This run uses the ASAP7 PDK with modified .lib files. The gates' delay, capacitance and power values were changed, so the results differ from those of the original ASAP7. The other PDK files (.lef, .gds, wire RC) are unchanged.

$ cat src/rtl/regfile_write_arbiter.sv
// regfile_write_arbiter: shares the register file write port between the ALU
// writeback (0), RAM load (1) and host/debug (2) requesters. Round-robin
// grant with a host lock for exclusive bursts; the winning write is
// registered and presented to the register file for one cycle.
// Optional build macro ARB_STATS_EN adds saturating grant/stall counters.

`ifdef ARB_STATS_EN
// Saturating event counter, one instance per tracked event.
module arb_sat_cnt #(
  parameter int W = 16
) (
  input  logic         clk,
  input  logic         reset_n,
  input  logic         inc,
  output logic [W-1:0] cnt
);
  logic [W-1:0] cnt_q, cnt_d;

  // Count up on inc and stick at all-ones.
  always_comb begin
    cnt_d = cnt_q;
    if (inc && (cnt_q != {W{1'b1}})) cnt_d = cnt_q + 1'b1;
  end

  // Counter register, cleared only by reset.
  always_ff @(posedge clk or negedge reset_n) begin
    if (!reset_n) cnt_q <= '0;
    else          cnt_q <= cnt_d;
  end

  assign cnt = cnt_q;
endmodule
`endif

module regfile_write_arbiter #(
  parameter int DATA_WIDTH = 16,
  parameter int ADDR_WIDTH = 4
) (
  input  logic                  clk,
  input  logic                  reset_n,
  input  logic [2:0]            req_valid,
  output logic [2:0]            req_ready,
  input  logic [ADDR_WIDTH-1:0] req_addr_0,
  input  logic [ADDR_WIDTH-1:0] req_addr_1,
  input  logic [ADDR_WIDTH-1:0] req_addr_2,
  input  logic [DATA_WIDTH-1:0] req_data_0,
  input  logic [DATA_WIDTH-1:0] req_data_1,
  input  logic [DATA_WIDTH-1:0] req_data_2,
  input  logic                  host_lock,
  output logic [15:0]           rf_opcode,
  output logic [ADDR_WIDTH-1:0] rf_addr_3,
  output logic [DATA_WIDTH-1:0] rf_write_data,
  output logic                  rf_write_enable,
  output logic [1:0]            grant_id,
  output logic                  locked
`ifdef ARB_STATS_EN
  ,
  output logic [15:0]           grant_count_0,
  output logic [15:0]           grant_count_1,
  output logic [15:0]           grant_count_2,
  output logic [15:0]           stall_count
`endif
);
  localparam int          NUM_REQ = 3;
  localparam logic [15:0] OP_ALU  = 16'h1000;
  localparam logic [15:0] OP_LOAD = 16'h9200;

  typedef struct packed {
    logic [ADDR_WIDTH-1:0] addr;
    logic [DATA_WIDTH-1:0] data;
  } req_t;

  typedef struct packed {
    logic                  we;
    logic [15:0]           op;
    logic [ADDR_WIDTH-1:0] addr;
    logic [DATA_WIDTH-1:0] data;
  } wr_t;

  typedef enum logic [1:0] {
    S_ARB    = 2'b01,
    S_LOCKED = 2'b10
  } state_e;

  state_e     state_q, state_d;
  logic [1:0] last_q, last_d;
  wr_t        wr_q, wr_d;

  req_t       req [NUM_REQ];
  logic [1:0] ord [NUM_REQ];
  logic [1:0] gnt_idx;
  logic       xfer;
  logic       found;

  // Gather per-requester payloads so the winner can be selected by index.
  always_comb begin
    req[0] = '{addr: req_addr_0, data: req_data_0};
    req[1] = '{addr: req_addr_1, data: req_data_1};
    req[2] = '{addr: req_addr_2, data: req_data_2};
  end

  // Search order: the requester after the last winner is tried first.
  always_comb begin
    case (last_q)
      2'd0:    ord = '{2'd1, 2'd2, 2'd0};
      2'd1:    ord = '{2'd2, 2'd0, 2'd1};
      default: ord = '{2'd0, 2'd1, 2'd2};
    endcase
  end

  // Grant: first valid requester in search order; only the host while locked.
  always_comb begin
    req_ready = '0;
    found     = 1'b0;
    if (state_q == S_LOCKED) begin
      req_ready[2] = req_valid[2];
    end else begin
      for (int k = 0; k < NUM_REQ; k++) begin
        if (!found && req_valid[ord[k]]) begin
          req_ready[ord[k]] = 1'b1;
          found             = 1'b1;
        end
      end
    end
  end

  assign xfer    = |req_ready;
  assign gnt_idx = req_ready[1] ? 2'd1 : (req_ready[2] ? 2'd2 : 2'd0);

  // Lock FSM and last-winner tracking; stray encodings fall back to ARB.
  always_comb begin
    state_d = state_q;
    last_d  = last_q;
    case (state_q)
      S_ARB:    if (req_ready[2] && host_lock) state_d = S_LOCKED;
      S_LOCKED: if (!host_lock)                state_d = S_ARB;
      default:                                 state_d = S_ARB;
    endcase
    if (xfer) last_d = gnt_idx;
  end

  // Registered write: strobe every cycle, payload only updates on a transfer.
  always_comb begin
    wr_d    = wr_q;
    wr_d.we = xfer;
    if (xfer) begin
      wr_d.op   = (gnt_idx == 2'd0) ? OP_ALU : OP_LOAD;
      wr_d.addr = req[gnt_idx].addr;
      wr_d.data = req[gnt_idx].data;
    end
  end

  // State registers; reset discards any write not yet committed.
  always_ff @(posedge clk or negedge reset_n) begin
    if (!reset_n) begin
      state_q <= S_ARB;
      last_q  <= 2'd2;
      wr_q    <= '0;
    end else begin
      state_q <= state_d;
      last_q  <= last_d;
      wr_q    <= wr_d;
    end
  end

  assign rf_write_enable = wr_q.we;
  assign rf_opcode       = wr_q.op;
  assign rf_addr_3       = wr_q.addr;
  assign rf_write_data   = wr_q.data;
  assign grant_id        = last_q;
  assign locked          = (state_q == S_LOCKED);

`ifdef ARB_STATS_EN
  logic [NUM_REQ-1:0][15:0] gcnt;
  logic                     stall;

  assign stall = |(req_valid & ~req_ready);

  for (genvar g = 0; g < NUM_REQ; g++) begin : g_gcnt
    arb_sat_cnt #(.W(16)) u_gcnt (
      .clk     (clk),
      .reset_n (reset_n),
      .inc     (req_ready[g]),
      .cnt     (gcnt[g])
    );
  end

  arb_sat_cnt #(.W(16)) u_stall (
    .clk     (clk),
    .reset_n (reset_n),
    .inc     (stall),
    .cnt     (stall_count)
  );

  assign grant_count_0 = gcnt[0];
  assign grant_count_1 = gcnt[1];
  assign grant_count_2 = gcnt[2];
`endif
endmodule

$ cat config.mk
export PLATFORM = asap7
export DESIGN_NAME = regfile_write_arbiter
export DESIGN_NICKNAME = d
export VERILOG_FILES = /design/src/rtl/regfile_write_arbiter.sv
export SDC_FILE = /design/constraint.sdc
export NUM_CORES = 1
export LEC_CHECK = 0
export ABC_AREA = 0
export BUFFER_PORTS_ARGS = -buffer_cell BUFx2_ASAP7_75t_R
export CAP_MARGIN = 10
export CORE_ASPECT_RATIO = 1.1
export CORE_MARGIN = 1.5
export CORE_UTILIZATION = 46
export CORNER = TC
export DETAILED_ROUTE_END_ITERATION = 12
export PLACE_DENSITY_LB_ADDON = 0.2
export SKIP_LAST_GASP = 1
export SLEW_MARGIN = 20
export SYNTH_ARGS = -nofsm -noshare
export SYNTH_HDL_FRONTEND = slang
export SYNTH_SLANG_ARGS = --single-unit
export TC_NLDM_LIB_FILES = /design/modified/asap7sc7p5t_AO_RVT_TT_nldm_211120.lib /design/modified/asap7sc7p5t_INVBUF_RVT_TT_nldm_220122.lib /design/modified/asap7sc7p5t_OA_RVT_TT_nldm_211120.lib /design/modified/asap7sc7p5t_SIMPLE_RVT_TT_nldm_211120.lib /design/modified/asap7sc7p5t_SEQ_RVT_TT_nldm_220123.lib
export TNS_END_PERCENT = 50
$ cat constraint.sdc
# times in ps, capacitances in fF
create_clock -name clk -period 345 [get_ports clk]
set_input_delay 17.25 -clock clk [delete_from_list [all_inputs] [get_ports clk]]
set_output_delay 17.25 -clock clk [all_outputs]
set_load 2 [all_outputs]
$ cat asap7_excerpts/config.mk
# Excerpt of asap7/config.mk
# The design's config.mk overrides what is set with ?=.
export DONT_USE_CELLS          = *x1p*_ASAP7* *xp*_ASAP7*
export DONT_USE_CELLS          += SDF* ICG*
export IO_PLACER_H             ?= M4
export IO_PLACER_V             ?= M5
export PLACE_DENSITY ?= 0.60
export MIN_ROUTING_LAYER       ?= M2
export MIN_CLK_ROUTING_LAYER   ?= M4
export MAX_ROUTING_LAYER       ?= M7
$ cat asap7_excerpts/tech.lef
# Excerpt of asap7/lef/asap7_tech_1x_201209.lef
LAYER M2
  TYPE ROUTING ;
  DIRECTION HORIZONTAL ;
  WIDTH 0.018 ;
  PITCH 0.045 0.036 ;
END M2
LAYER M3
  TYPE ROUTING ;
  DIRECTION VERTICAL ;
  PITCH 0.036 ;
  WIDTH 0.018 ;
END M3
LAYER M4
  TYPE ROUTING ;
  DIRECTION HORIZONTAL ;
  PITCH 0.048 ;
  WIDTH 0.024 ;
END M4
LAYER M5
  TYPE ROUTING ;
  DIRECTION VERTICAL ;
  PITCH 0.048 ;
  WIDTH 0.024 ;
END M5
LAYER M6
  TYPE ROUTING ;
  DIRECTION HORIZONTAL ;
  PITCH 0.064 ;
  WIDTH 0.032 ;
END M6
LAYER M7
  TYPE ROUTING ;
  DIRECTION VERTICAL ;
  PITCH 0.064 ;
  WIDTH 0.032 ;
  TYPE ROUTING ;
  DIRECTION VERTICAL ;
END M7
# Excerpt of asap7/lef/asap7sc7p5t_28_R_1x_220121a.lef
SITE asap7sc7p5t
  CLASS CORE ;
  SIZE 0.054 BY 0.270 ;
END asap7sc7p5t
$ cat asap7_excerpts/setRC.tcl
# Excerpt of asap7/setRC.tcl
# kohm/um and fF/um, for estimates until the routed wires are extracted.
set_layer_rc -layer M2 -resistance 4.62311E-02 -capacitance 1.84542E-01
set_layer_rc -layer M3 -resistance 3.63251E-02 -capacitance 1.53955E-01
set_layer_rc -layer M4 -resistance 2.03083E-02 -capacitance 1.89434E-01
set_layer_rc -layer M5 -resistance 1.93005E-02 -capacitance 1.71593E-01
set_layer_rc -layer M6 -resistance 1.18619E-02 -capacitance 1.76146E-01
set_layer_rc -layer M7 -resistance 1.25311E-02 -capacitance 1.47030E-01
set_wire_rc -signal -resistance 3.23151E-02 -capacitance 1.73323E-01
set_wire_rc -clock -resistance 5.13971E-02 -capacitance 1.44549E-01
$ cat asap7_excerpts/modified/cells.lib
/* Modified .lib (not the original ASAP7 values) */
/* Excerpt of the modified library that the flow read. It holds, for a selection of cell families,
   the type with the most total area after synthesis of run 1. It also covers part of the worst
   setup path after layout of run 1. Delay tables are given for some arcs of that path, cut to the
   rows and columns near its slews and loads. The other tables are samples, cut to their first index
   points. Units and nominal conditions, the same in each file, are given once. Other cells,
   attributes and tables are omitted. */
/* /design/modified/asap7sc7p5t_AO_RVT_TT_nldm_211120.lib (modified) */
library (asap7sc7p5t_AO_RVT_TT_nldm_211120) {
  delay_model : table_lookup;
  capacitive_load_unit (1,ff);
  leakage_power_unit : "1pW";
  time_unit : "1ps";
  voltage_unit : "1V";
  input_threshold_pct_fall : 50;
  input_threshold_pct_rise : 50;
  nom_voltage : 0.7;
  output_threshold_pct_fall : 50;
  output_threshold_pct_rise : 50;
  slew_lower_threshold_pct_fall : 10;
  slew_lower_threshold_pct_rise : 10;
  slew_upper_threshold_pct_fall : 90;
  slew_upper_threshold_pct_rise : 90;
  lu_table_template (delay_template_7x7_x1) {
    variable_1 : input_net_transition;
    variable_2 : total_output_net_capacitance;
  }
  power_lut_template (power_template_7x7_x1) {
    variable_1 : input_transition_time;
    variable_2 : total_output_net_capacitance;
  }
  cell (AO21x1_ASAP7_75t_R) {
    area : 0.08748;
    leakage_power () {
      value : 214.759;
    }
    pin (Y) {
      direction : output;
      function : "(A1 * A2) + (B)";
      timing () {
        related_pin : "A1";
        timing_sense : positive_unate;
        timing_type : combinational;
        cell_rise (delay_template_7x7_x1) {
          index_1 ("5, 10, 20");
          index_2 ("0.72, 1.44, 2.88");
          values ( \
            "15.8188, 18.9236, 24.5654", \
            "16.8699, 19.9732, 25.6098", \
            "18.8007, 21.9073, 27.5553" \
          );
        }
      }
      internal_power () {
        related_pin : "B";
        when : "(!A1 * !A2)";
        rise_power (power_template_7x7_x1) {
          index_1 ("5, 10, 20");
          index_2 ("0.72, 1.44");
          values ( \
            "0.0960184, 0.0998697", \
            "0.0920664, 0.0957001", \
            "0.0881942, 0.0912567" \
          );
        }
      }
    }
    pin (A1) {
      direction : input;
      capacitance : 0.505983;
    }
    pin (A2) {
      direction : input;
      capacitance : 0.518718;
    }
    pin (B) {
      direction : input;
      capacitance : 0.519371;
    }
  }
}
/* /design/modified/asap7sc7p5t_INVBUF_RVT_TT_nldm_220122.lib (modified) */
library (asap7sc7p5t_INVBUF_RVT_TT_nldm_211120) {
  lu_table_template (delay_template_7x7_x1) {
    variable_1 : input_net_transition;
    variable_2 : total_output_net_capacitance;
  }
  cell (BUFx2_ASAP7_75t_R) {
    area : 0.0729;
    leakage_power () {
      value : 264.666;
    }
    pin (Y) {
      direction : output;
      function : "A";
    }
    pin (A) {
      direction : input;
      capacitance : 0.630449;
    }
  }
  cell (BUFx3_ASAP7_75t_R) {
    area : 0.08748;
    pin (Y) {
      direction : output;
      function : "A";
      timing () {
        related_pin : "A";
        timing_sense : positive_unate;
        timing_type : combinational;
        cell_fall (delay_template_7x7_x1) {
          index_1 ("40, 80");
          index_2 ("11.52, 23.04");
          values ( \
            "45.638, 59.5864", \
            "55.8548, 69.94" \
          );
        }
      }
    }
    pin (A) {
      direction : input;
      capacitance : 0.742916;
    }
  }
  cell (INVx1_ASAP7_75t_R) {
    area : 0.04374;
    leakage_power () {
      value : 71.1107;
    }
    pin (Y) {
      direction : output;
      function : "!A";
    }
    pin (A) {
      direction : input;
      capacitance : 0.570334;
    }
  }
  cell (INVx3_ASAP7_75t_R) {
    area : 0.0729;
    pin (Y) {
      direction : output;
      function : "!A";
      timing () {
        related_pin : "A";
        timing_sense : negative_unate;
        timing_type : combinational;
        cell_rise (delay_template_7x7_x1) {
          index_1 ("20, 40, 80, 160");
          index_2 ("1.44, 2.88");
          values ( \
            "14.5222, 18.7937", \
            "19.3269, 25.4529", \
            "25.9476, 34.4142", \
            "34.9861, 46.4399" \
          );
        }
      }
    }
    pin (A) {
      direction : input;
      capacitance : 1.62551;
    }
  }
}
/* /design/modified/asap7sc7p5t_OA_RVT_TT_nldm_211120.lib (modified) */
library (asap7sc7p5t_OA_RVT_TT_nldm_211120) {
  lu_table_template (delay_template_7x7_x1) {
    variable_1 : input_net_transition;
    variable_2 : total_output_net_capacitance;
  }
  power_lut_template (power_template_7x7_x1) {
    variable_1 : input_transition_time;
    variable_2 : total_output_net_capacitance;
  }
  cell (OA21x2_ASAP7_75t_R) {
    area : 0.10206;
    pin (Y) {
      direction : output;
      function : "(A1 * B) + (A2 * B)";
      timing () {
        related_pin : "A2";
        timing_sense : positive_unate;
        timing_type : combinational;
        cell_rise (delay_template_7x7_x1) {
          index_1 ("10, 20, 40");
          index_2 ("1.44, 2.88");
          values ( \
            "25.9115, 30.2466", \
            "29.5962, 33.9709", \
            "35.9403, 40.375" \
          );
        }
      }
    }
    pin (A1) {
      direction : input;
      capacitance : 0.515856;
    }
    pin (A2) {
      direction : input;
      capacitance : 0.543949;
    }
    pin (B) {
      direction : input;
      capacitance : 0.532568;
    }
  }
  cell (OA22x2_ASAP7_75t_R) {
    area : 0.1458;
    leakage_power () {
      value : 270.983;
    }
    pin (Y) {
      direction : output;
      function : "(A1 * B1) + (A1 * B2) + (A2 * B1) + (A2 * B2)";
      internal_power () {
        related_pin : "B2";
        when : "(!A1 * A2 * !B1)";
        rise_power (power_template_7x7_x1) {
          index_1 ("5, 10");
          index_2 ("1.44, 2.88");
          values ( \
            "0.14882, 0.156062", \
            "0.145835, 0.152804" \
          );
        }
      }
    }
    pin (A1) {
      direction : input;
      capacitance : 0.508929;
    }
    pin (A2) {
      direction : input;
      capacitance : 0.544853;
    }
    pin (B1) {
      direction : input;
      capacitance : 0.465141;
    }
    pin (B2) {
      direction : input;
      capacitance : 0.515833;
    }
  }
}
/* /design/modified/asap7sc7p5t_SIMPLE_RVT_TT_nldm_211120.lib (modified) */
library (asap7sc7p5t_SIMPLE_RVT_TT_nldm_211120) {
  lu_table_template (delay_template_7x7_x1) {
    variable_1 : input_net_transition;
    variable_2 : total_output_net_capacitance;
  }
  cell (AND2x2_ASAP7_75t_R) {
    area : 0.08748;
    leakage_power () {
      value : 214.194;
    }
    pin (Y) {
      direction : output;
      function : "(A * B)";
      timing () {
        related_pin : "A";
        timing_sense : positive_unate;
        timing_type : combinational;
        cell_rise (delay_template_7x7_x1) {
          index_1 ("5, 10, 20");
          index_2 ("1.44, 2.88, 5.76");
          values ( \
            "20.9951, 24.8666, 31.5929", \
            "22.3038, 26.1636, 32.9159", \
            "24.7981, 28.6513, 35.3863" \
          );
        }
      }
    }
    pin (A) {
      direction : input;
      capacitance : 0.570325;
    }
    pin (B) {
      direction : input;
      capacitance : 0.62106;
    }
  }
  cell (NAND2x1_ASAP7_75t_R) {
    area : 0.08748;
    leakage_power () {
      value : 112.22;
    }
    pin (Y) {
      direction : output;
      function : "(!A) + (!B)";
      timing () {
        related_pin : "A";
        timing_sense : negative_unate;
        timing_type : combinational;
        cell_rise (delay_template_7x7_x1) {
          index_1 ("5, 10");
          index_2 ("0.72, 1.44");
          values ( \
            "9.44316, 12.1406", \
            "11.0042, 13.7901" \
          );
        }
      }
    }
    pin (A) {
      direction : input;
      capacitance : 1.02979;
    }
    pin (B) {
      direction : input;
      capacitance : 1.02994;
    }
  }
  cell (OR2x2_ASAP7_75t_R) {
    area : 0.08748;
    leakage_power () {
      value : 174.216;
    }
    pin (Y) {
      direction : output;
      function : "(A) + (B)";
      timing () {
        related_pin : "A";
        timing_sense : positive_unate;
        timing_type : combinational;
        cell_rise (delay_template_7x7_x1) {
          index_1 ("5, 10, 20");
          index_2 ("1.44, 2.88, 5.76");
          values ( \
            "21.8674, 25.8548, 32.9877", \
            "23.9525, 27.9587, 35.0949", \
            "27.9323, 31.8868, 39.0201" \
          );
        }
      }
    }
    pin (A) {
      direction : input;
      capacitance : 0.567523;
    }
    pin (B) {
      direction : input;
      capacitance : 0.583256;
    }
  }
  cell (TIEHIx1_ASAP7_75t_R) {
    area : 0.04374;
    leakage_power () {
      value : 1.63968;
    }
    pin (H) {
      direction : output;
      function : "1";
    }
  }
}
/* /design/modified/asap7sc7p5t_SEQ_RVT_TT_nldm_220123.lib (modified) */
library (asap7sc7p5t_SEQ_RVT_TT_nldm_220123) {
  lu_table_template (delay_template_7x7) {
    variable_1 : input_net_transition;
    variable_2 : total_output_net_capacitance;
  }
  power_lut_template (passive_power_template_7x1) {
    variable_1 : input_transition_time;
  }
  cell (DFFASRHQNx1_ASAP7_75t_R) {
    area : 0.37908;
    leakage_power () {
      value : 683.875;
    }
    pin (QN) {
      direction : output;
      function : "IQN";
      timing () {
        related_pin : "CLK";
        timing_sense : non_unate;
        timing_type : rising_edge;
        cell_fall (delay_template_7x7) {
          index_1 ("40, 80");
          index_2 ("2.88, 5.76, 11.52");
          values ( \
            "105.265, 123.403, 152.612", \
            "116.363, 134.506, 163.72" \
          );
        }
      }
    }
    pin (CLK) {
      direction : input;
      capacitance : 0.527705;
      internal_power () {
        when : "(!D * !RESETN * !SETN * !QN)";
        rise_power (passive_power_template_7x1) {
          index_1 ("5, 10, 20");
          values ( \
            "0.400521, 0.396162, 0.388842" \
          );
        }
      }
    }
    pin (D) {
      direction : input;
      capacitance : 0.640314;
    }
    pin (RESETN) {
      direction : input;
      capacitance : 0.843361;
    }
    pin (SETN) {
      direction : input;
      capacitance : 1.23057;
    }
    ff (IQN,IQNN) {
      clear : "!SETN";
      clocked_on : "CLK";
      next_state : "!D";
      preset : "!RESETN";
    }
  }
}
# results with the modified .lib
# ---- Use of the excerpt's cells after synthesis of run 1
# cell_type count total_area_um2
set synth_cells_by_type {}
lappend synth_cells_by_type {DFFASRHQNx1 27 10.235}
lappend synth_cells_by_type {OA22x2 20 2.916}
lappend synth_cells_by_type {OA21x2 22 2.245}
lappend synth_cells_by_type {AO21x1 22 1.925}
lappend synth_cells_by_type {AND2x2 21 1.837}
lappend synth_cells_by_type {BUFx2 21 1.531}
lappend synth_cells_by_type {INVx1 25 1.094}
lappend synth_cells_by_type {NAND2x1 2 0.175}
lappend synth_cells_by_type {OR2x2 1 0.087}
lappend synth_cells_by_type {INVx3 1 0.073}
lappend synth_cells_by_type {TIEHIx1 1 0.044}
lappend synth_cells_by_type {{other types (11)} 22 2.406}
lappend synth_cells_by_type {{all cells} 185 24.567}

# ---- Worst setup path after layout of run 1, arc by arc
# With extracted wires. A load is pins plus wire; the timer also models wire resistance, so a delay can differ from the table's value at that load.
dict set report layout_path_start {
  kind {register to register}
  launch_clock_arrival_ps 59.9
}
# cell_type pins edge_in_out input_wire_delay_ps input_transition_ps fanout output_load_fF arc_delay_ps out_arrival_ps
set layout_path_arcs {}
lappend layout_path_arcs {DFFASRHQNx1 {CLK to QN} {rise to fall} 0.0 53.0 2 3.86 114.9 174.8}
lappend layout_path_arcs {INVx3 {A to Y} {fall to rise} 0.3 62.0 2 1.48 23.1 198.2}
lappend layout_path_arcs {OA21x2 {A2 to Y} {rise to rise} 0.1 26.4 1 1.52 31.8 230.1}
lappend layout_path_arcs {OAI21x1 {B to Y} {rise to fall} 0.2 15.7 3 5.06 28.4 258.8}
lappend layout_path_arcs {BUFx3 {A to Y} {fall to fall} 0.1 44.3 21 15.40 50.5 309.4}
lappend layout_path_arcs {OA211x2 {C to Y} {fall to fall} 1.5 46.7 1 0.78 59.3 370.2}
lappend layout_path_arcs {INVx1 {A to Y} {fall to rise} 0.1 15.7 1 0.76 15.7 386.0}
dict set report layout_path_end {
  t_arrival_ps 386.0
  required_ps 382.6
  path_slack_ps -3.4
}

# results with the modified .lib
==> impl_metrics.toml, run 1 <==
[status]
status = "complete, but fails checks"
violations = "setup timing"

[finish]
utilization_pct = 74.39
fin_nets = 423
drive_gt1_share_pct = 65.45
diodes = 0
syn_to_final_growth_pct = 52.58

[detailed_routing]
wl_per_cell_um = 1.705
dr.pass1.iters = 3
routed-via-count = 2293
routed_wl_um = 699
drc = 0
drt_iter0_drc = 18
vias_per_cell = 5.593
drtAntennaViolNets = 0

[logic_synthesis]
synthCells = 185
synth_cell_types = 22
async_flop_share_pct = 100.0
synth_top_area_share_pct = 41.66
synth_ff_type = "DFFASRHQNx1"
ys_seq_area_share_pct = 41.66
yosys-top-cells-area = "DFFASRHQNx1 (42%), OA22x2 (12%), OA21x2 (9.1%), AO21x1 (7.8%), AND2x2 (7.5%)"
synth_area_leader_cell = "DFFASRHQNx1"
ys_seq_elements = 27
synth_area_um2 = 24.57
syn_area_per_cell_um2 = 0.1328
yosys_warnings = 1

[sta]
slew_violations = 0
rsz0062_at_grt = "yes"
hold_violations = 0
setup_viol = 2
fin_skew_ps = 6.764
max_slew.worst_pin.slew_ps = 139.0
fin_ws_ps = -3.448
fin_crit_ps = 348.4
fmax_ghz = 2.870
fin_crit_sh_pct = 101.0
slew_headroom_pct = 56.56

[clock_network]
insertion_delay_ps = 60
root_buffer = "BUFx2"
cts_buffer_depth = 2
path_clk_slew_ps = 53
tritoncts = "done"
htreeDepth = 1
clkSinkCount = 27
numCtsBuffers = 3

[setup_path]
cp_top_family = "compound AO/OA/AOI/OAI gates"
cp_max_fo = 21
slowest_delay_ps = 115
ff2ff_setup_slack_ps = -3
r2r_start = "state_q[0]"
reg2reg_depth = 6
endpoint_kind = "flip-flop"
cp_slowest_cell = "DFFASRHQNx1"
cp_num_buf_inv = 3
crit_required_ps = 383
crit_type = "reg -> reg"
startpoint_type = "flip-flop"
crit_chain = "INVx3 > OA21x2 > OAI21x1 > BUFx3 > OA211x2 > INVx1"
crit_arrival_ps = 386
crit_path_start = "state_q[0]"
regToRegEndpoint = "rf_opcode[9]"

[place]
io_buffers = 95
dp_hpwl_um = 508.5
finalWeightedCongestion = 0.5141

[power]
p_leak_nw = 51.05
worst_ir_drop_vdd_v = 0.002015
power_density_nw_per_um2 = 8435
power.total_uw = 316.2

[die]
start_util_pct = 48.76
dieWidth_um = 9.967
core_um2 = 50.39
die_height_um = 10.66
top_level_ports = 109
dieArea_um2 = 106.3
rows = 27

[run]
max_cap_viol_count = 0

[grt]
grt_max_degree = 26
grt_pass1_wl_um = 1056
track_usage_pct = 7.784
grt_pass1_vias = 2348
overflow = 0

[hold_path]
hold_depth = 4
hold_class = "in -> reg"
hold_path_end = "rf_write_data[13]"
holdCritStartpoint = "req_data_1[13]"
[layout make-up]
cell class	instances	area, um^2
well taps	54	1.575
tie cells	40	1.750
multi-input cells	99	10.57
flip-flops and latches	27	10.24
repair inverters	1	0.05832
clock buffers	3	0.2187
inverters	32	1.633
clock inverters	1	0.04374
repair buffers	153	11.40
fillers	284	12.90
[cells in the mapped netlist, types with 2 or more instances]
master / instances
DFFASRHQNx1: 27
INVx1: 25
AO21x1: 22
OA21x2: 22
AND2x2: 21
BUFx2: 21
OA22x2: 20
BUFx6f: 4
AOI21x1: 3
INVx2: 3
OAI21x1: 3
INVx4: 2
NAND2x1: 2
OA211x2: 2
[worst register-to-register path: cells and delay by family, from the launching register on]
family | cells | stage delay [ps]
flip-flops | 1 | 115
buffers and inverters | 3 | 90
AO/OA/AOI/OAI | 3 | 121
[cells in the final DEF, fill, tap and decap left out, drive strengths merged]
| cell type | Yosys | routed |
|---|---|---|
| NAND2 | 3 | 3 |
| DFFASRHQN | 27 | 27 |
| OA211 | 2 | 2 |
| INV | 32 | 34 |
| OR2 | 1 | 1 |
| TIELO | 1 | 13 |
| AOI21 | 3 | 3 |
| AO21 | 22 | 22 |
| OAI21 | 3 | 3 |
| AND2 | 21 | 21 |
| TIEHI | 1 | 27 |
| AOI22 | 1 | 1 |
| BUF | 25 | 156 |
| AND3 | 1 | 1 |
| OA21 | 22 | 22 |
| OA22 | 20 | 20 |
[power breakdown]
group | switching (mW) | leakage, nW | total, mW | internal (mW)
Combinational | 0.0618 | 38.9 | 0.125 | 0.0636
Sequential | 0.00540 | 11.7 | 0.152 | 0.147
Clock | 0.0291 | 0.433 | 0.0383 | 0.00917
[state kept, by name, summed over array words and instances (netlist names)]
| register | flops |
|---|---|
| grant_id | 2 |
| rf_addr_3 | 4 |
| rf_opcode | 2 |
| rf_write_data | 16 |
| rf_write_enable | 1 |
| state_q | 2 |
[metal layers]
layer / global-route usage [%] / part of all wire (%) / wire, um
M7: 0 / 0 / 0
M6: 0 / 0 / 0
M5: 4.737 / 11 / 79
M4: 2.668 / 10 / 73
M3: 16.22 / 46 / 320
M2: 14.40 / 32 / 224
[metrics by stage]
step	TNS [ps]	setup slack, ps	instance area [um^2]	hold slack [ps]	cells
6_report	-4.297	-3.448	37.49	2.008	410
2_1_floorplan	0	38.26	26.23	-18.75	223
5_1_grt	-142.7	-14.27	37.49	0.08424	410
4_1_cts	-23.91	-13.97	37.14	0.8341	407
3_3_place_gp	0	2.909	33.02	30.41	351
3_5_place_dp	-126.7	-7.906	33.02	30.93	351
[timing repair]
action                                  4_1_cts  5_1_grt
hold buffers                                 52        1
setup buffers                                 0        1
resized for setup                             1        2
gates cloned                                  0        1
pin swaps                                     0        1
endpoints found under the setup margin       22        2
endpoints found under the hold margin        52        1
[cell families after synthesis]
family / count (synthesis) / share of synthesized area, %
buffers and inverters: 57 / 15.19
DFF: 27 / 41.66
and+or+nand+nor: 26 / 9.555
AOI/OAI and AO/OA: 73 / 33.23
other: 2 / 0.3561
[worst max path at each step]
stage | endpoint | cells after the start
after global placement | rf_write_data[4] | 6
after floorplan | rf_write_data[0] | 8
after CTS | req_ready[2] | 7
final | rf_opcode[9] | 6
after detailed placement | rf_write_data[5] | 6
after global routing | rf_opcode[9] | 6
Power figures use the tool's default switching activity.
==> inputs of run 2 (changes only) <==
- CORE_ASPECT_RATIO: 1.1 -> 0.5
# results with the modified .lib
==> impl_metrics.toml, run 2 (synthesized netlist as in run 1, its figures left out) <==
[sta]
fin_skew_ps = 5.884
rsz0062_at_grt = "yes"
fmax_ghz = 2.898
fin_crit_sh_pct = 100.0
max_slew.worst_pin.slew_ps = 135.6
tns_ps = -0.02193
fin_ws_ps = -0.02193
fin_crit_ps = 345.0
setup_viol = 1
hold_violations = 0
slew_violations = 0
slew_headroom_pct = 57.62

[clock_network]
cts_buffer_depth = 2
root_buffer = "BUFx2"
insertion_delay_ps = 59
htreeDepth = 1
path_clk_slew_ps = 51
clkSinkCount = 27
tritoncts = "done"
numCtsBuffers = 3

[power]
switching_share_pct = 30.19
p_leak_nw = 52.86
p_int_uw = 222.5
worst_ir_drop_vdd_v = 0.004203
netSwitchingPower_uw = 96.25
clkPwrFrac_pct = 11.8
power_frac_comb_pct = 40.3
power_density_nw_per_um2 = 8501
p_seq_share_pct = 47.9

[setup_path]
cp_max_fo = 21
regToRegEndpoint = "rf_opcode[9]"
r2r_start = "state_q[0]"
ff2ff_setup_slack_ps = -0.02
crit_arrival_ps = 383
crit_type = "reg -> reg"
crit_required_ps = 383
reg2reg_depth = 6
startpoint_type = "flip-flop"
endpoint_kind = "flip-flop"

[die]
dieWidth_um = 13.34
rows = 18
top_level_ports = 109
core_um2 = 50.13
dieArea_um2 = 108.9
die_height_um = 8.168
start_util_pct = 49.01

[grt]
overflow = 0
grt_pass1_vias = 2365
grt_pass1_wl_um = 1066
track_usage_pct = 7.434
grt_max_degree = 26

[detailed_routing]
dr.pass1.iters = 3
routed_wl_um = 690
drc = 0
wl_per_cell_um = 1.729
drt_iter0_drc = 30
vias_per_cell = 5.744
routed-via-count = 2292
drtAntennaViolNets = 0

[hold_path]
hold_depth = 4
hold_path_end = "rf_write_data[7]"
holdCritStartpoint = "req_data_1[7]"
hold_class = "in -> reg"

[status]
violations = "setup timing"
status = "complete, but fails checks"

[place]
pre_cts_slack_ps = 20.05
io_buffers = 95
dp_hpwl_um = 510
finalWeightedCongestion = 0.5132

[finish]
fin_nets = 430
drive_gt1_share_pct = 65.84
layout_commonest_cell = "BUFx2"
largest_register_ffs = 16
utilization_pct = 74.81
diodes = 0
final_cell_mix = "BUFx2 (149), DFFASRHQNx1 (27), TIEHIx1 (27)"
syn_to_final_growth_pct = 52.64

[run]
max_cap_viol_count = 0
run 2: worst max path at each step:
stage | start | to | slack, ps | depth (start not counted)
after floorplan | state_q[0] | rf_write_data[0] | 38 | 8
after global placement | state_q[0] | rf_write_data[0] | 24 | 7
after detailed placement | state_q[1] | rf_write_data[12] | 20 | 6
after CTS | state_q[0] | req_ready[2] | -3 | 6
after global routing | state_q[0] | req_ready[2] | -8 | 6
final | state_q[0] | rf_opcode[9] | -0.02 | 6
run 2: critical path, stage by stage (launching register included):
cell and delay [ps]:
DFFASRHQNx1 113, INVx3 22, OA21x2 32, OAI21x1 30
BUFx3 51, OA211x2 58, INVx1 15
run 2: cell type report:
cell class	instances	area [um^2]
clock inverters	1	0.04374
repair inverters	1	0.07290
repair buffers	160	11.98
inverters	32	1.633
fillers	255	12.63
multi-input cells	99	10.51
clock buffers	3	0.2187
flip-flops and latches	27	10.24
well taps	36	1.050
tie cells	40	1.750
run 2: repair_timing:
| action | 4_1_cts | 5_1_grt |
|---|---|---|
| hold buffers | 50 | 1 |
| setup buffers | 3 | 5 |
| cloned | 1 | 1 |
| hold endpoints to repair | 52 | 1 |
| pin swaps | 1 | 2 |
| gates resized for setup | 4 | 2 |
| setup endpoints to repair | 2 | 13 |
run 2: power groups by stage:
stage / clock, mW / sequential [mW] / combinational [mW]
after floorplan: 0 / 0.157 / 0.0806
after global routing: 0.0402 / 0.153 / 0.135
after global placement: 0 / 0.157 / 0.111
final: 0.0377 / 0.153 / 0.129
after detailed placement: 0 / 0.157 / 0.113
after CTS: 0.0383 / 0.153 / 0.125
run 2: per-stage QoR:
stage / std cells / hold WS [ps] / area (um^2) / power [mW]
4_1_cts: 392 / 0.9508 / 36.83 / 0.3160
6_report: 399 / 2.818 / 37.50 / 0.3188
3_3_place_gp: 334 / 30.06 / 32.53 / 0.2684
5_1_grt: 399 / 1.160 / 37.50 / 0.3288
3_5_place_dp: 334 / 30.94 / 32.53 / 0.2700
2_1_floorplan: 223 / -18.75 / 26.23 / 0.2372
run 2: metal layers:
metal | vias up | GRT usage [%] | wire length [um]
M3 | 165 | 14.81 | 309
M7 | - | 0 | 0
M1 | 908 | - | -
M4 | 58 | 2.708 | 70
M5 | 0 | 4.219 | 69
M2 | 1161 | 14.82 | 241
M6 | 0 | 0 | 0
==> inputs of run 3 (changes only) <==
- HOLD_SLACK_MARGIN: not set -> 6.0
- REMOVE_ABC_BUFFERS: not set -> 1
# results with the modified .lib
==> impl_metrics.toml, run 3 (synthesized netlist as in run 1, its figures left out) <==
[finish]
fill_cells = 234
utilization_pct = 82.75
fin_nets = 486
diodes = 0
layout_commonest_cell = "BUFx2"
syn_to_final_growth_pct = 68.84
largest_register_ffs = 16
final_cell_mix = "BUFx2 (210), DFFASRHQNx1 (27), TIEHIx1 (27)"
drive_gt1_share_pct = 70.64
fin_area_um2 = 41.48

[clock_network]
cts_buffer_depth = 2
tritoncts = "done"
htreeDepth = 1
root_buffer = "BUFx2"
clkSinkCount = 27
path_clk_slew_ps = 53
insertion_delay_ps = 60
numCtsBuffers = 3

[place]
place_area_um2 = 32.44
dp_hpwl_um = 498.2
finalWeightedCongestion = 0.5113
pre_cts_slack_ps = 11.02
io_buffers = 95

[grt]
overflow = 0
track_usage_pct = 8.331
grtUsagem3_pct = 17.12
grt_pass1_vias = 2662
grt_pass1_wl_um = 1182
grt_use_m2_pct = 15.07
grt_max_degree = 26
grt_util_m4_pct = 3.466
top_usage_layer = "M3"

[detailed_routing]
wl_m3_um = 361
m2_length_um = 234
drtAntennaViolNets = 0
wl_m4_um = 87
drc = 0
vias_per_cell = 5.758
dr.pass1.iters = 4
routed-via-count = 2620
wl_per_cell_um = 1.670
drt_iter0_drc = 35
routed_wl_um = 760

[hold_path]
hold_depth = 4
hold_class = "in -> reg"

[sta]
slew_headroom_pct = 58.20
fin_crit_ps = 340.7
slew_violations = 0
fin_crit_sh_pct = 98.75
hold_violations = 0
fin_skew_ps = 6.130
rsz0062_at_grt = "yes"
setup_viol = 0
max_slew.worst_pin.slew_ps = 133.7
fin_ws_ps = 4.328
tns_ps = 0
fmax_ghz = 2.935

[setup_path]
cp_max_fo = 5
endpoint_kind = "output pin"
crit_cells = 6
slowest_delay_ps = 105
reg2reg_depth = 7
cp_slowest_cell = "DFFASRHQNx1"
crit_required_ps = 328
crit_arrival_ps = 323
cp_num_buf_inv = 4
startpoint_type = "flip-flop"
crit_type = "reg -> out"
crit_chain = "BUFx3 > NAND2x2 > INVx5 > OAI21x1 > INVx4 > BUFx6f"
cp_top_family = "flip-flops"

[die]
dieArea_um2 = 108.9
dieWidth_um = 13.34
core_um2 = 50.13
start_util_pct = 49.01
rows = 18
top_level_ports = 109
die_height_um = 8.168

[power]
power_density_nw_per_um2 = 7985
worst_ir_drop_vdd_v = 0.004156
power.total_uw = 331.2
p_leak_nw = 59.58

[status]
status = "finished, final reports clean"

[run]
max_cap_viol_count = 0
## run 3: per-stage QoR
| step | instances | hold WS (ps) |
|---|---|---|
| global route | 455 | 15.07 |
| CTS | 443 | 0.5949 |
| floorplan | 198 | -18.75 |
| finish | 455 | 16.23 |
| detailed placement | 333 | 30.48 |
| global placement | 333 | 30.47 |
## run 3: cell type report
type / instances / area (um^2) / share of cell area, %
repair buffers: 216 / 15.94 / 38.42
multi-input cells: 99 / 10.57 / 25.48
flip-flops and latches: 27 / 10.24 / 24.67
tie cells: 40 / 1.750 / 4.218
inverters: 32 / 1.618 / 3.902
well taps: 36 / 1.050 / 2.531
clock buffers: 3 / 0.2187 / 0.5272
repair inverters: 1 / 0.05832 / 0.1406
clock inverters: 1 / 0.04374 / 0.1054
## run 3: worst reg2reg max path, delay by kind of cell, from the launching register on
family	cells	stage delay, ps
AO/OA/AOI/OAI	3	103
buffers and inverters	3	96
flip-flops	1	105
AND/OR/NAND/NOR	1	16
## run 3: worst paths after layout
check,startpoint,to,slack (ps)
min in group asynchronous,reset_n,state_q[0],27
worst min register to register,rf_opcode[12],rf_opcode[12],69
worst max-delay path,state_q[0],req_ready[2],4
worst max register to register,state_q[0],rf_addr_3[0],5
worst min-delay path,req_valid[0],rf_opcode[9],16
max in group asynchronous,reset_n,rf_opcode[9],253
## run 3: metal layers
| layer | part of all wire [%] | vias to the layer above |
|---|---|---|
| M1 | - | 1020 |
| M2 | 31 | 1319 |
| M3 | 48 | 215 |
| M4 | 11 | 66 |
| M5 | 10 | 0 |
| M6 | 0 | 0 |
| M7 | 0 | - |
## run 3: timing repair
action,CTS,global route
cloned,1,0
pin swaps,0,1
hold buffers,103,10
setup buffers,2,2
setup endpoints to repair,2,22
endpoints found under the hold margin,52,10
resized for setup,0,3
## run 3: report_power, final
part           leakage, nW  switching (mW)  internal [mW]
logic                 47.5          0.0665         0.0738
registers             11.7         0.00520          0.147
clock network        0.433          0.0294        0.00917
total                 59.6           0.101          0.230
